$ cat config.mk
export PLATFORM = asap7
export DESIGN_NAME = pipe_scroll_ctrl
export DESIGN_NICKNAME = d
export VERILOG_FILES = /design/src/rtl/pipe_pkg.sv /design/src/rtl/tick_divider.sv /design/src/rtl/pipe_scroll_ctrl.sv
export SDC_FILE = /design/constraint.sdc
export NUM_CORES = 1
export LEC_CHECK = 0
export BUFFER_PORTS_ARGS = -buffer_cell BUFx3_ASAP7_75t_R
export CORE_ASPECT_RATIO = 0.7
export CORE_MARGIN = 1
export CORE_UTILIZATION = 53
export CORNER = TC
export DETAILED_ROUTE_END_ITERATION = 8
export PLACE_DENSITY = 0.76
export SYNTH_ARGS = -nofsm -noshare
export SYNTH_HDL_FRONTEND = slang
export SYNTH_SLANG_ARGS = --single-unit
$ cat constraint.sdc
# times in ps, capacitances in fF
create_clock -name clk -period 1770 [get_ports clk]
set_input_delay 354 -clock clk [delete_from_list [all_inputs] [get_ports clk]]
set_output_delay 354 -clock clk [all_outputs]
set_load 1 [all_outputs]
$ cat src/rtl/pipe_pkg.sv
// Playfield geometry, column/frame types and scroll FSM states, shared by the
// scroll controller and its testbench.
package pipe_pkg;
  localparam int ROWS = 16;
  localparam int COLS = 16;

  typedef logic [ROWS-1:0] column_t;
  typedef column_t [COLS-1:0] frame_t;

  typedef enum logic [2:0] {IDLE, WAIT, REQ, LOAD, SHIFT} scroll_state_t;
endpackage

$ cat src/rtl/tick_divider.sv
// Mod-TICK_DIV scroll-step counter. tick marks the terminal count while enabled;
// the count holds whenever en is low.
module tick_divider #(
  parameter int unsigned TICK_DIV = 5_000_000
) (
  input  logic clk,
  input  logic reset,
  input  logic en,
  input  logic clr,
  output logic tick
);
  localparam int unsigned CW = $clog2(TICK_DIV);
  localparam logic [CW-1:0] TERM = CW'(TICK_DIV - 1);

  logic [CW-1:0] cnt_reg;

  assign tick = en && (cnt_reg == TERM);

  always_ff @(posedge clk or posedge reset) begin
    if (reset) begin
      cnt_reg <= '0;
    end else if (clr) begin
      cnt_reg <= '0;
    end else if (en) begin
      cnt_reg <= tick ? '0 : cnt_reg + CW'(1);
    end
  end
endmodule

$ cat src/rtl/pipe_scroll_ctrl.sv
// Scrolls pipe columns across the playfield framebuffer. pat_col is the pattern
// generator's unpacked output_data[0:15] packed as pat_col[r] = output_data[r].
module pipe_scroll_ctrl
  import pipe_pkg::*;
#(
  parameter int unsigned TICK_DIV   = 5_000_000,
  parameter int unsigned PIPE_WIDTH = 2,
  parameter int unsigned PIPE_GAP   = 4,
  parameter int unsigned BIRD_COL   = 3
) (
  input  logic                       clk,
  input  logic                       reset,
  input  logic                       run,
  input  logic                       clear,
  output logic                       pat_en,
  input  logic [ROWS-1:0]            pat_col,
  output logic [COLS-1:0][ROWS-1:0]  frame,
  output logic [ROWS-1:0]            bird_col,
  output logic                       shift_done,
  output logic [7:0]                 score,
  output logic                       busy
);
  localparam int unsigned PERIOD = PIPE_WIDTH + PIPE_GAP;
  localparam int unsigned SW = $clog2(PERIOD);
  localparam int unsigned CI = $clog2(COLS);
  localparam logic [SW-1:0] SLOT_LAST = SW'(PERIOD - 1);
  localparam logic [SW-1:0] SLOT_PIPE = SW'(PIPE_WIDTH);
  localparam logic [CI-1:0] BIRD_IDX  = CI'(BIRD_COL);

  scroll_state_t state_reg;
  frame_t        frame_reg;
  frame_t        shifted;
  column_t       pat_hold_reg;
  column_t       new_col;
  logic [SW-1:0] slot_reg;
  logic [7:0]    score_reg;
  logic          pat_en_reg;
  logic          shift_done_reg;
  logic          busy_reg;
  logic          tick_en;
  logic          tick;
  logic          trailing_exit;

  assign tick_en = (state_reg == WAIT) && run && !clear;

  tick_divider #(
    .TICK_DIV(TICK_DIV)
  ) u_tick (
    .clk  (clk),
    .reset(reset),
    .en   (tick_en),
    .clr  (clear),
    .tick (tick)
  );

  assign new_col = (slot_reg < SLOT_PIPE) ? pat_hold_reg : '0;

  for (genvar gi = 0; gi < COLS - 1; gi++) begin : g_shift
    assign shifted[gi] = frame_reg[gi+1];
  end
  assign shifted[COLS-1] = new_col;

  // A pipe's last column is about to fall off the left edge.
  assign trailing_exit = (frame_reg[0] != '0) && (frame_reg[1] == '0);

  always_ff @(posedge clk or posedge reset) begin
    if (reset) begin
      state_reg      <= IDLE;
      frame_reg      <= '0;
      pat_hold_reg   <= '0;
      slot_reg       <= '0;
      score_reg      <= '0;
      pat_en_reg     <= 1'b0;
      shift_done_reg <= 1'b0;
      busy_reg       <= 1'b0;
    end else begin
      pat_en_reg     <= 1'b0;
      shift_done_reg <= 1'b0;
      if (clear) begin
        state_reg <= IDLE;
        frame_reg <= '0;
        slot_reg  <= '0;
        score_reg <= '0;
        busy_reg  <= 1'b0;
      end else begin
        unique case (state_reg)
          IDLE: if (run) state_reg <= WAIT;
          WAIT: begin
            if (!run) begin
              state_reg <= IDLE;
            end else if (tick) begin
              busy_reg <= 1'b1;
              if (slot_reg == '0) begin
                state_reg  <= REQ;
                pat_en_reg <= 1'b1;
              end else begin
                state_reg <= SHIFT;
              end
            end
          end
          REQ: state_reg <= LOAD;
          // The generator advanced on the REQ edge; capture its new pattern.
          LOAD: begin
            pat_hold_reg <= pat_col;
            state_reg    <= SHIFT;
          end
          SHIFT: begin
            frame_reg      <= shifted;
            slot_reg       <= (slot_reg == SLOT_LAST) ? '0 : slot_reg + SW'(1);
            if (trailing_exit && score_reg != 8'hFF) score_reg <= score_reg + 8'd1;
            shift_done_reg <= 1'b1;
            busy_reg       <= 1'b0;
            state_reg      <= run ? WAIT : IDLE;
          end
          default: state_reg <= IDLE;
        endcase
      end
    end
  end

  assign frame      = frame_reg;
  assign bird_col   = frame_reg[BIRD_IDX];
  assign pat_en     = pat_en_reg;
  assign shift_done = shift_done_reg;
  assign score      = score_reg;
  assign busy       = busy_reg;
endmodule

Word level (Yosys, flattened, before mapping):

Index checks and enable logic that the tools add are counted.

* bitwise gates (word level): 1
* order comparisons: 1
* mux-type cells: 30
* add/subtract/negate cells: 3
* eq/ne operators: 11
* reductions and logical operators: 18

Operator list (number)
* 256-bit 2-to-1 mux: 2
* 23-bit 2-to-1 mux: 3
* 3-bit 2-to-1 mux: 8
* 8-bit 2-to-1 mux: 3
* 23-bit by 1-bit adder with 23-bit output, second input constant: 1
* 23-bit equality test, second input constant: 1
* 16-bit zero test: 1
* 16-bit 2-to-1 mux: 1
* 16-bit nonzero test: 1
* 3-bit case mux with 5 select lines: 1
* 1-bit 2-to-1 mux: 11
* 8-bit by 1-bit adder with 8-bit output, second input constant: 1
* 8-bit inequality test, second input constant: 1
* 3-bit by 2-bit equality test with 1-bit output, second input constant: 2
* 3-bit equality test, second input constant: 2
* 3-bit zero test: 2
* 3-bit inequality test, second input constant: 2
* 2-bit AND reduction: 3
* 2-bit nonzero test: 3
* 1-bit logical AND: 5
* 4-bit by 3-bit inequality test with 1-bit output, second input constant: 1
* 3-bit by 1-bit adder with 3-bit output, second input constant: 1
* 3-bit by 1-bit equality test with 1-bit output, second input constant: 1
* 3-bit by 2-bit less-than comparator with 1-bit output, second input constant: 1
* other kinds (6): 6

* input bits: 20
* logic and storage cells: 88
* output and inout bits: 283
* register bits after elaboration: 312

Longest topological paths before layout:

Gate-level depths: netlist (run 1).

* word-level depth: 8
* gate-level depth with buffers: 7
* depth with buffers taken out: 5

Hierarchy:

From an unflattened synthesis (run 1), not the netlist that was laid out.

* cell total of the unflattened synthesis: 1148
* area, all modules: 191.333 um^2

By module, submodules not included
* pipe_scroll_ctrl: seq. area each 109.554 um^2, cells each 1026, area an instance 172.904 um^2, times used 1
* tick_divider: seq. area each 8.719 um^2, cells each 122, area an instance 18.429 um^2, times used 1

Worst setup path after synthesis (run 1):

OpenSTA, ideal clock, no wires.

* path type: input to register
* start point: input run
* end point: register u_tick.cnt_reg[20]
* data arrival time: 537.8 ps
* path slack: 1207.4 ps
* data required time: 1745.2 ps
* buffers on the path: 0
* stages: 5
* setup time: 24.8 ps
* cells stage by stage: NAND2x1 -> OR4x1 -> OR5x1 -> OR3x1 -> AOI21x1

* word-level cells in the longest chain between the ends: 6
* elaborated cells between the ends (all ways): 7
* classes of those cells: mux (3); reduce/logical (4)

RTL lines
* start, declared: RTL line pipe_scroll_ctrl.sv:13 `input logic run,`
* 1-bit logical AND (*) (2 in series): RTL line pipe_scroll_ctrl.sv:44 `assign tick_en = (state_reg == WAIT) && run && !clear;`
* 1-bit logical AND: RTL line tick_divider.sv:17 `assign tick = en && (cnt_reg == TERM);`
* 23-bit 2-to-1 mux: RTL line tick_divider.sv:25 `cnt_reg <= tick ? '0 : cnt_reg + CW'(1);`
* 23-bit 2-to-1 mux: RTL line tick_divider.sv:24 `end else if (en) begin`
* 23-bit 2-to-1 mux: RTL line tick_divider.sv:22 `end else if (clr) begin`
* end signal, assigned: RTL line tick_divider.sv:25
* end, declared: RTL line tick_divider.sv:15 `logic [CW-1:0] cnt_reg;`

Every way passes the cells marked *; elsewhere a longest branch is shown, timed or not. The select of a mux whose other input is x is not followed.
A chain may end at the register's enable or synchronous reset.

Worst setup path in the final report (run 1):

* start point: input clear
* end point: register u_tick.cnt_reg[21]

* word-level cells in the longest chain between the ends: 6
* elaborated cells between the ends (all ways): 7
* classes of those cells: mux (3); reduce/logical (4)

RTL lines
* start, declared: RTL line pipe_scroll_ctrl.sv:14 `input logic clear,`
* 1-bit zero test: RTL line pipe_scroll_ctrl.sv:44
* 1-bit logical AND: RTL line pipe_scroll_ctrl.sv:44
* 1-bit logical AND: RTL line tick_divider.sv:17
* 23-bit 2-to-1 mux: RTL line tick_divider.sv:25
* 23-bit 2-to-1 mux: RTL line tick_divider.sv:24
* 23-bit 2-to-1 mux: RTL line tick_divider.sv:22

Several ways; a longest one is shown, not always the timed one. The select of a mux whose other input is x is not followed.

==> results of run 1 <==
==> layer usage <==
layer / up-vias / wire (um) / track usage [%]
M7: - / 0 / 0
M6: 0 / 0 / 0
M5: 0 / 181 / 2.18
M4: 216 / 604 / 3.68
M3: 1129 / 2260 / 22.2
M2: 8416 / 1650 / 27.4
M1: 5386 / - / -
==> worst max path at each step <==
stage                     start                 end  cells past startpoint
after global routing      clear  u_tick.cnt_reg[21]                      5
after detailed placement  clear  u_tick.cnt_reg[21]                      4
after floorplan           reset         bird_col[0]                      1
after global placement    clear  u_tick.cnt_reg[21]                      4
final                     clear  u_tick.cnt_reg[21]                      5
after CTS                 clear  u_tick.cnt_reg[21]                      4
==> through the flow <==
| step | power (mW) | util, % |
|---|---|---|
| 3_5_place_dp | 0.145 | 63.4 |
| 5_1_grt | 0.292 | 65.3 |
| 4_1_cts | 0.284 | 65.0 |
| 6_report | 0.284 | 65.3 |
| 2_1_floorplan | 0.141 | - |
| 3_3_place_gp | 0.145 | 63.4 |
==> worst reg2reg max path: cells and delay by family (launching register included) <==
family / cells / stage delay, ps
compound gates: 1 / 25
buf+inv: 3 / 155
flops: 1 / 74
simple gates: 3 / 233
==> layout make-up <==
cell class,count,area (um2)
Tap cell,122,3.56
Fill cell,2046,137
Multi-Input combinational cell,725,74.4
Tie cell,312,13.6
Sequential cell,312,118
Clock inverter,4,0.321
Inverter,285,12.6
Timing Repair Buffer,312,28.3
Clock buffer,24,5.99
==> power groups by stage <==
stage,Clock [mW],Combinational [mW],Sequential (mW)
5_1_grt,0.148,0.0220,0.122
3_3_place_gp,0,0.0196,0.125
3_5_place_dp,0,0.0198,0.125
6_report,0.141,0.0206,0.122
4_1_cts,0.142,0.0198,0.122
2_1_floorplan,0,0.0159,0.125
==> kinds of logic (layout without fill, tap and decap cells) <==
logic type      Yosys count  count (layout)  share of synthesized area [%]
other cells               1             312                         0.0205
flops                   312             312                           55.3
xor+xnor                  7               7                          0.525
buf+inv                 399             625                           9.80
compound gates          319             319                           17.5
simple gates            399             399                           16.8
==> cells in the final DEF, fill, tap and decap left out, types with 11 or more instances in the layout <==
master / n
TIEHIx1: 312
AND3x1: 18
BUFx3: 306
DFFASRHQNx1: 312
OR3x1: 40
BUFx16f: 14
NOR2x1: 11
NAND2x1: 269
OA21x2: 21
INVx1: 283
OAI21x1: 29
AND2x2: 11
AND4x1: 16
OA211x2: 244
==> impl_metrics.yaml, run 1 <==
outcome:
  status: "finished with violations"
  violations: "slew limit"
synthesis:
  ys_seq_elements: 312
  ys_types: 32
  seq_area_frac_synth_pct: 55.3
  synthesis.area_um2: 214
  syn_inst: 1437
  ys.flop_type: "DFFASRHQNx1"
  synth_top_area_cell: "DFFASRHQNx1"
  yosysMostFrequentCell: "DFFASRHQNx1"
  synthArstFlopShare_pct: 100
  synth_area_leaders: "DFFASRHQNx1, OA211x2, NAND2x1, INVx1, BUFx2"
  yosys_warnings: 1
  synth_commonest_cells: "DFFASRHQNx1, INVx1, NAND2x1"
  synth_top_area_share_pct: 55.3
  avgSynthCellArea_um2: 0.149
floorplan:
  core-area_um2: 394
  dieArea_um2: 489
  core.rowCount: 61
  die_height_um: 18.8
  ios: 303
  die_w_um: 26
  start_util_pct: 54.2
sta:
  slew_viol_final: 95
  timing.final.ws_setup_ps: 1097
  fin_crit_ps: 673
  final_hold_viol_count: 0
  post-route-period-util_pct: 38.0
  tightest_slew_ps: 383
  setup_viol: 0
  timing.fmax_mhz: 1480
  finalClockSkew_ps: 9.77
  slew-limit-headroom_pct: -19.6
  rsz0062_at_grt: "false"
  holdWs_ps: 58.2
  fin_tns_setup_ps: 0
job:
  maxCapViolations: 0
placement:
  place_congestion: 0.611
  hpwl_um: 3310
  place_ws_ps: 1058
  place_inst: 2066
  port_buffers: 302
  place_area_um2: 250
layout:
  area_growth_pct: 20.3
  num_antenna_cells: 0
  largest_reg_flops: 240
  num-nets-final: 1985
  stdcell_area_um2: 257
  final_cells: 2096
  layout-drive-gt1-share_pct: 32.5
worst_setup_path:
  crit_buf_inv: 4
  worst-r2r-setup-slack_ps: 1265
  critPathRequiredTime_ps: 1832
  crit_chain: "BUFx3 -> INVx4 -> BUFx24 -> BUFx3 -> AND3x2"
  reg2regPathDepth: 7
  worst_path_most_repeated_cell: "BUFx3"
  rr_startpoint: "state_reg[2]"
  path_delay_family: "buffers and inverters"
  cp_slowest_cell: "BUFx3"
  path_class: "input pin to flip-flop"
  critPathArrivalTime_ps: 735
  r2r-end: "score[5]"
  cp_max_fo: 115
  critPathMaxStageDelay_ps: 110
  start_kind: "input pin"
  critPathCaptureType: "flip-flop"
cts:
  htreeDepth: 1
  clock_path_buffers: 3
  hold_buffers: 0
  root_buffer: "BUFx8"
  cts_inserted_buffers: 17
  clock_latency_ps: 88
  ctsResizeCount: 0
  post-cts-setup-buffers: 0
  clk_pin_slew_ps: 17
  cts_tree: "built"
  clock_sinks: 312
power_and_ir_drop:
  p_int_mw: 0.196
  power.leakage_nw: 222
  p_per_area_nw_per_um2: 1100
  clkPwrFrac_pct: 49.8
  switching_share_pct: 30.7
  p_seq_share_pct: 42.9
  switching_power_mw: 0.0869
  vdd_ir_drop_max_mv: 0.700
  power_frac_comb_pct: 7.3
min_path:
  worstHoldEndpoint: "u_tick.cnt_reg[5]"
  worstHoldPathCells: 1
  min_from: "u_tick.cnt_reg[5]"
  hold_path.class: "flip-flop to flip-flop"
routing:
  post_drt_wl_per_cell_um: 2.24
  num_vias: 15147
  vias_per_cell: 7.23
  drcViolationCount: 0
  drt_iter0_markers: 562
  drtAntennaViolNets: 0
  first_pass_iters: 5
  wirelength_um: 4690
grt:
  grt_max_degree: 192
  first_global_vias: 13570
  overflow: 0
  grt.total_usage_pct: 11.2
  grt_pass1_wl_um: 7150
No activity file was read; power rests on OpenSTA's default activity.
==> run 2: changes to the inputs <==
clock period = 660 ps   (was 1770 ps; I/O delays follow)
==> impl_metrics.yaml, run 2 (synthesis gave the netlist of run 1 again) <==
worst_setup_path:
  path_class: "flip-flop to flip-flop"
  crit_chain: "INVx1 -> AND3x1 -> BUFx6f -> OA211x2"
  critPathMaxStageDelay_ps: 121
  start_kind: "flip-flop"
  rr_startpoint: "state_reg[2]"
  cp.depth: 4
  crit_end: "frame[95]"
  worst-r2r-setup-slack_ps: 229
  crit_start: "state_reg[2]"
  cp_slowest_cell: "AND3x1"
  critPathRequiredTime_ps: 723
  crit_buf_inv: 2
  path_delay_family: "simple AND/OR/NAND/NOR gates"
  cp_max_fo: 75
  r2r-end: "frame[95]"
  critPathArrivalTime_ps: 493
  reg2regPathDepth: 4
  critPathCaptureType: "flip-flop"
sta:
  fin_crit_ps: 431
  slew_viol_final: 0
  slew-limit-headroom_pct: 26.4
  timing.fmax_mhz: 2320
  finalClockSkew_ps: 12.2
  tightest_slew_ps: 236
  post-route-period-util_pct: 65.2
  setup_viol: 0
  rsz0062_at_grt: "false"
  fin_tns_setup_ps: 0
  final_hold_viol_count: 0
power_and_ir_drop:
  vdd_ir_drop_max_mv: 1.96
  power.leakage_nw: 224
  p_per_area_nw_per_um2: 3000
floorplan:
  die_w_um: 26
  dieArea_um2: 489
  ios: 303
  die_height_um: 18.8
  core.rowCount: 61
  core-area_um2: 394
  start_util_pct: 54.2
placement:
  hpwl_um: 3340
  place_area_um2: 251
  place_congestion: 0.592
  port_buffers: 302
outcome:
  status: "completed"
cts:
  htreeDepth: 1
  cts_tree: "built"
  cts_inserted_buffers: 17
  root_buffer: "BUFx8"
  clock_latency_ps: 92
  clk_pin_slew_ps: 18
  hold_buffers: 0
  ctsResizeCount: 0
  clock_sinks: 312
  clock_path_buffers: 3
  post-cts-setup-buffers: 0
routing:
  first_pass_iters: 4
  drt_iter0_markers: 584
  highest_layer: "M6"
  num_vias: 15407
  wirelength_um: 4700
  drtAntennaViolNets: 0
  wl_m4_um: 598
  post_drt_wl_per_cell_um: 2.23
  wl_m2_um: 1670
  m3_length_um: 2260
  drcViolationCount: 0
  vias_per_cell: 7.32
layout:
  largest_reg_flops: 240
  layout-drive-gt1-share_pct: 32.8
  num-nets-final: 1991
  stdcell_area_um2: 258
  area_growth_pct: 20.7
  final_cell_mix: "DFFASRHQNx1, TIEHIx1, BUFx3, INVx1, NAND2x1"
  fillerInstances: 2101
  num_antenna_cells: 0
min_path:
  hold_path.class: "flip-flop to flip-flop"
  worstHoldPathCells: 1
grt:
  grt_pass1_wl_um: 7230
  grt.total_usage_pct: 11.3
  overflow: 0
  grt_max_degree: 168
  first_global_vias: 13579
job:
  maxCapViolations: 0
==> run 2: changes by cell type in the layout (fill, tap and decap cells not counted), sizes merged <==
cell / previous run / this run
BUF: 336 / 342
INV: 289 / 291
==> run 2: how the worst min path moves through the flow <==
| stage | startpoint | to |
|---|---|---|
| 3_5_place_dp | u_tick.cnt_reg[5] | u_tick.cnt_reg[5] |
| 2_1_floorplan | u_tick.cnt_reg[5] | u_tick.cnt_reg[5] |
| 4_1_cts | u_tick.cnt_reg[5] | u_tick.cnt_reg[5] |
| 6_report | u_tick.cnt_reg[5] | u_tick.cnt_reg[5] |
| 3_3_place_gp | u_tick.cnt_reg[5] | u_tick.cnt_reg[5] |
| 5_1_grt | pat_col[2] | pat_hold_reg[2] |
==> run 2: routing by layer <==
metal  vias to the layer above  global-route usage [%]
M5                           2                    1.90
M6                           0                       0
M1                        5400                       -
M3                        1186                    22.2
M4                         220                    3.86
M2                        8599                    28.1
M7                           -                       0
==> run 2: through the flow <==
stage	hold slack (ps)	utilization (%)	cells	setup WS, ps	power (mW)
floorplan	55.9	-	1748	104	0.377
global placement	58.7	63.7	2073	256	0.388
detailed placement	59.4	63.7	2073	255	0.388
CTS	60.0	65.4	2103	255	0.775
global route	56.9	65.5	2104	222	0.796
finish	60.3	65.5	2104	229	0.774
==> run 2: worst register-to-register path: stages (launching register included) <==
cell and delay (ps):
DFFASRHQNx1 74, INVx1 38, AND3x1 121, BUFx6f 69, OA211x2 102
==> run 2: layout make-up <==
class	count	area [um2]	area share (%)
flip-flops and latches	312	118	45.9
multi-input cells	725	74.4	28.9
repair buffers	318	28.7	11.1
tie cells	312	13.6	5.29
inverters	285	12.6	4.89
clock buffers	24	6.09	2.36
well taps	122	3.56	1.38
clock inverters	6	0.598	0.232
==> run 2: power breakdown <==
group	switching, mW	total (mW)	leakage, nW	internal, mW
logic	0.0403	0.0549	169	0.0145
clock network	0.196	0.393	10.1	0.197
registers	0.00568	0.326	45.0	0.320
==> run 3: changes to the inputs <==
CORE_UTILIZATION = 51   (was 53)
clock period = 389 ps   (was 660 ps; I/O delays follow)
==> impl_metrics.yaml, run 3 (synthesis gave the netlist of run 1 again) <==
worst_setup_path:
  critPathCaptureType: "flip-flop"
  cp_slowest_cell: "DFFASRHQNx1"
  r2r-end: "frame[101]"
  critPathMaxStageDelay_ps: 74
  path_delay_family: "buffers and inverters"
  start_kind: "flip-flop"
  crit_chain: "INVx1 -> AND3x1 -> BUFx24 -> OA211x2"
  rr_startpoint: "state_reg[2]"
  worst-r2r-setup-slack_ps: 23
  path_class: "flip-flop to flip-flop"
  crit_buf_inv: 2
  reg2regPathDepth: 4
  critPathRequiredTime_ps: 454
  cp_max_fo: 133
  critPathArrivalTime_ps: 431
grt:
  overflow: 0
  grt_pass1_wl_um: 7320
  grt.total_usage_pct: 11.0
  first_global_vias: 13619
  grt_max_degree: 134
layout:
  final_cell_mix: "DFFASRHQNx1, TIEHIx1, BUFx3, INVx1, NAND2x1"
  num-nets-final: 2003
  layout-drive-gt1-share_pct: 33.0
  largest_reg_flops: 240
  fillerInstances: 2141
  area_growth_pct: 21.2
  num_antenna_cells: 0
  stdcell_area_um2: 259
cts:
  root_buffer: "BUFx8"
  post-cts-setup-buffers: 0
  htreeDepth: 1
  ctsResizeCount: 0
  clock_latency_ps: 86
  cts_tree: "built"
  clock_path_buffers: 3
  hold_buffers: 0
  cts_inserted_buffers: 17
  clock_sinks: 312
  clk_pin_slew_ps: 17
sta:
  slew_viol_final: 0
  tightest_slew_ps: 277
  final_hold_viol_count: 2
  finalClockSkew_ps: 8.33
  fin_tns_setup_ps: 0
  fin_crit_ps: 366
  timing.fmax_mhz: 2730
  slew-limit-headroom_pct: 13.5
  post-route-period-util_pct: 94.0
  setup_viol: 0
  holdWs_ps: -1.12
  rsz0062_at_grt: "false"
placement:
  port_buffers: 302
  hpwl_um: 3440
  place_congestion: 0.589
  place_area_um2: 253
floorplan:
  die_w_um: 26.5
  dieArea_um2: 506
  core-area_um2: 415
  start_util_pct: 51.5
  core.rowCount: 63
  ios: 303
  die_height_um: 19.1
routing:
  drt_iter0_markers: 585
  vias_per_cell: 7.27
  wl_m4_um: 592
  post_drt_wl_per_cell_um: 2.25
  drtAntennaViolNets: 0
  num_vias: 15379
  drcViolationCount: 0
  wl_m2_um: 1710
  m3_length_um: 2320
  first_pass_iters: 4
  highest_layer: "M5"
  wirelength_um: 4770
power_and_ir_drop:
  power.leakage_nw: 227
  totalPowerFinal_mw: 1.27
  vdd_ir_drop_max_mv: 3.30
  p_per_area_nw_per_um2: 4900
outcome:
  violations: "hold timing"
  status: "finished with violations"
job:
  maxCapViolations: 0
min_path:
  hold_path.class: "input pin to asynchronous set/reset pin"
==> run 3: changes by cell type in the layout (fill, tap and decap cells not counted) <==
| cell | change |
|---|---|
| INVx4 | -2 |
| INVx5 | -2 |
| BUFx10 | -2 |
| BUFx2 | +2 |
| BUFx3 | -2 |
| INVx8 | -1 |
| BUFx6f | +15 |
| INVx3 | +1 |
| BUFx8 | -2 |
==> run 3: area by class of cell <==
cell class	instances	area, um2	share of cell area [%]
clock inverter	2	0.146	0.0563
tie	312	13.6	5.27
tap	126	3.67	1.42
sequential	312	118	45.7
multi-input combinational	725	74.4	28.7
inverter	285	12.6	4.87
clock buffer	23	5.69	2.20
timing repair buffer	330	30.5	11.8
==> run 3: per-layer routing <==
metal  track usage (%)  vias to the layer above
M2                27.1                     8616
M7                   0                        -
M6                   0                        0
M4                3.64                      215
M5                1.74                        0
M1                   -                     5419
M3                21.7                     1129
==> run 3: stage by stage <==
step           utilization (%)  instances  worst slack, ps  hold WS (ps)
6_report                  62.4       2115             23.2         -1.12
5_1_grt                   62.4       2115             38.5          3.83
4_1_cts                   62.4       2115             54.9          10.2
3_5_place_dp              61.0       2090             59.8          59.6
3_3_place_gp              61.0       2090             64.0          57.4
2_1_floorplan                -       1748             33.3          55.9
==> run 3: how the worst max path moves through the flow <==
stage / to / slack [ps] / start / cells past startpoint
after floorplan: bird_col[0] / 33 / reset / 1
after CTS: frame[201] / 55 / state_reg[2] / 6
after detailed placement: score[5] / 60 / score[4] / 5
after global placement: u_tick.cnt_reg[12] / 64 / u_tick.cnt_reg[0] / 6
final: frame[101] / 23 / state_reg[2] / 4
after global routing: frame[85] / 39 / state_reg[2] / 4
==> run 3: power breakdown <==
part / switching [mW] / internal (mW) / total (mW) / leakage, nW
Combinational: 0.0689 / 0.0253 / 0.0943 / 173
Sequential: 0.00978 / 0.544 / 0.554 / 45.0
Clock: 0.314 / 0.305 / 0.620 / 8.85
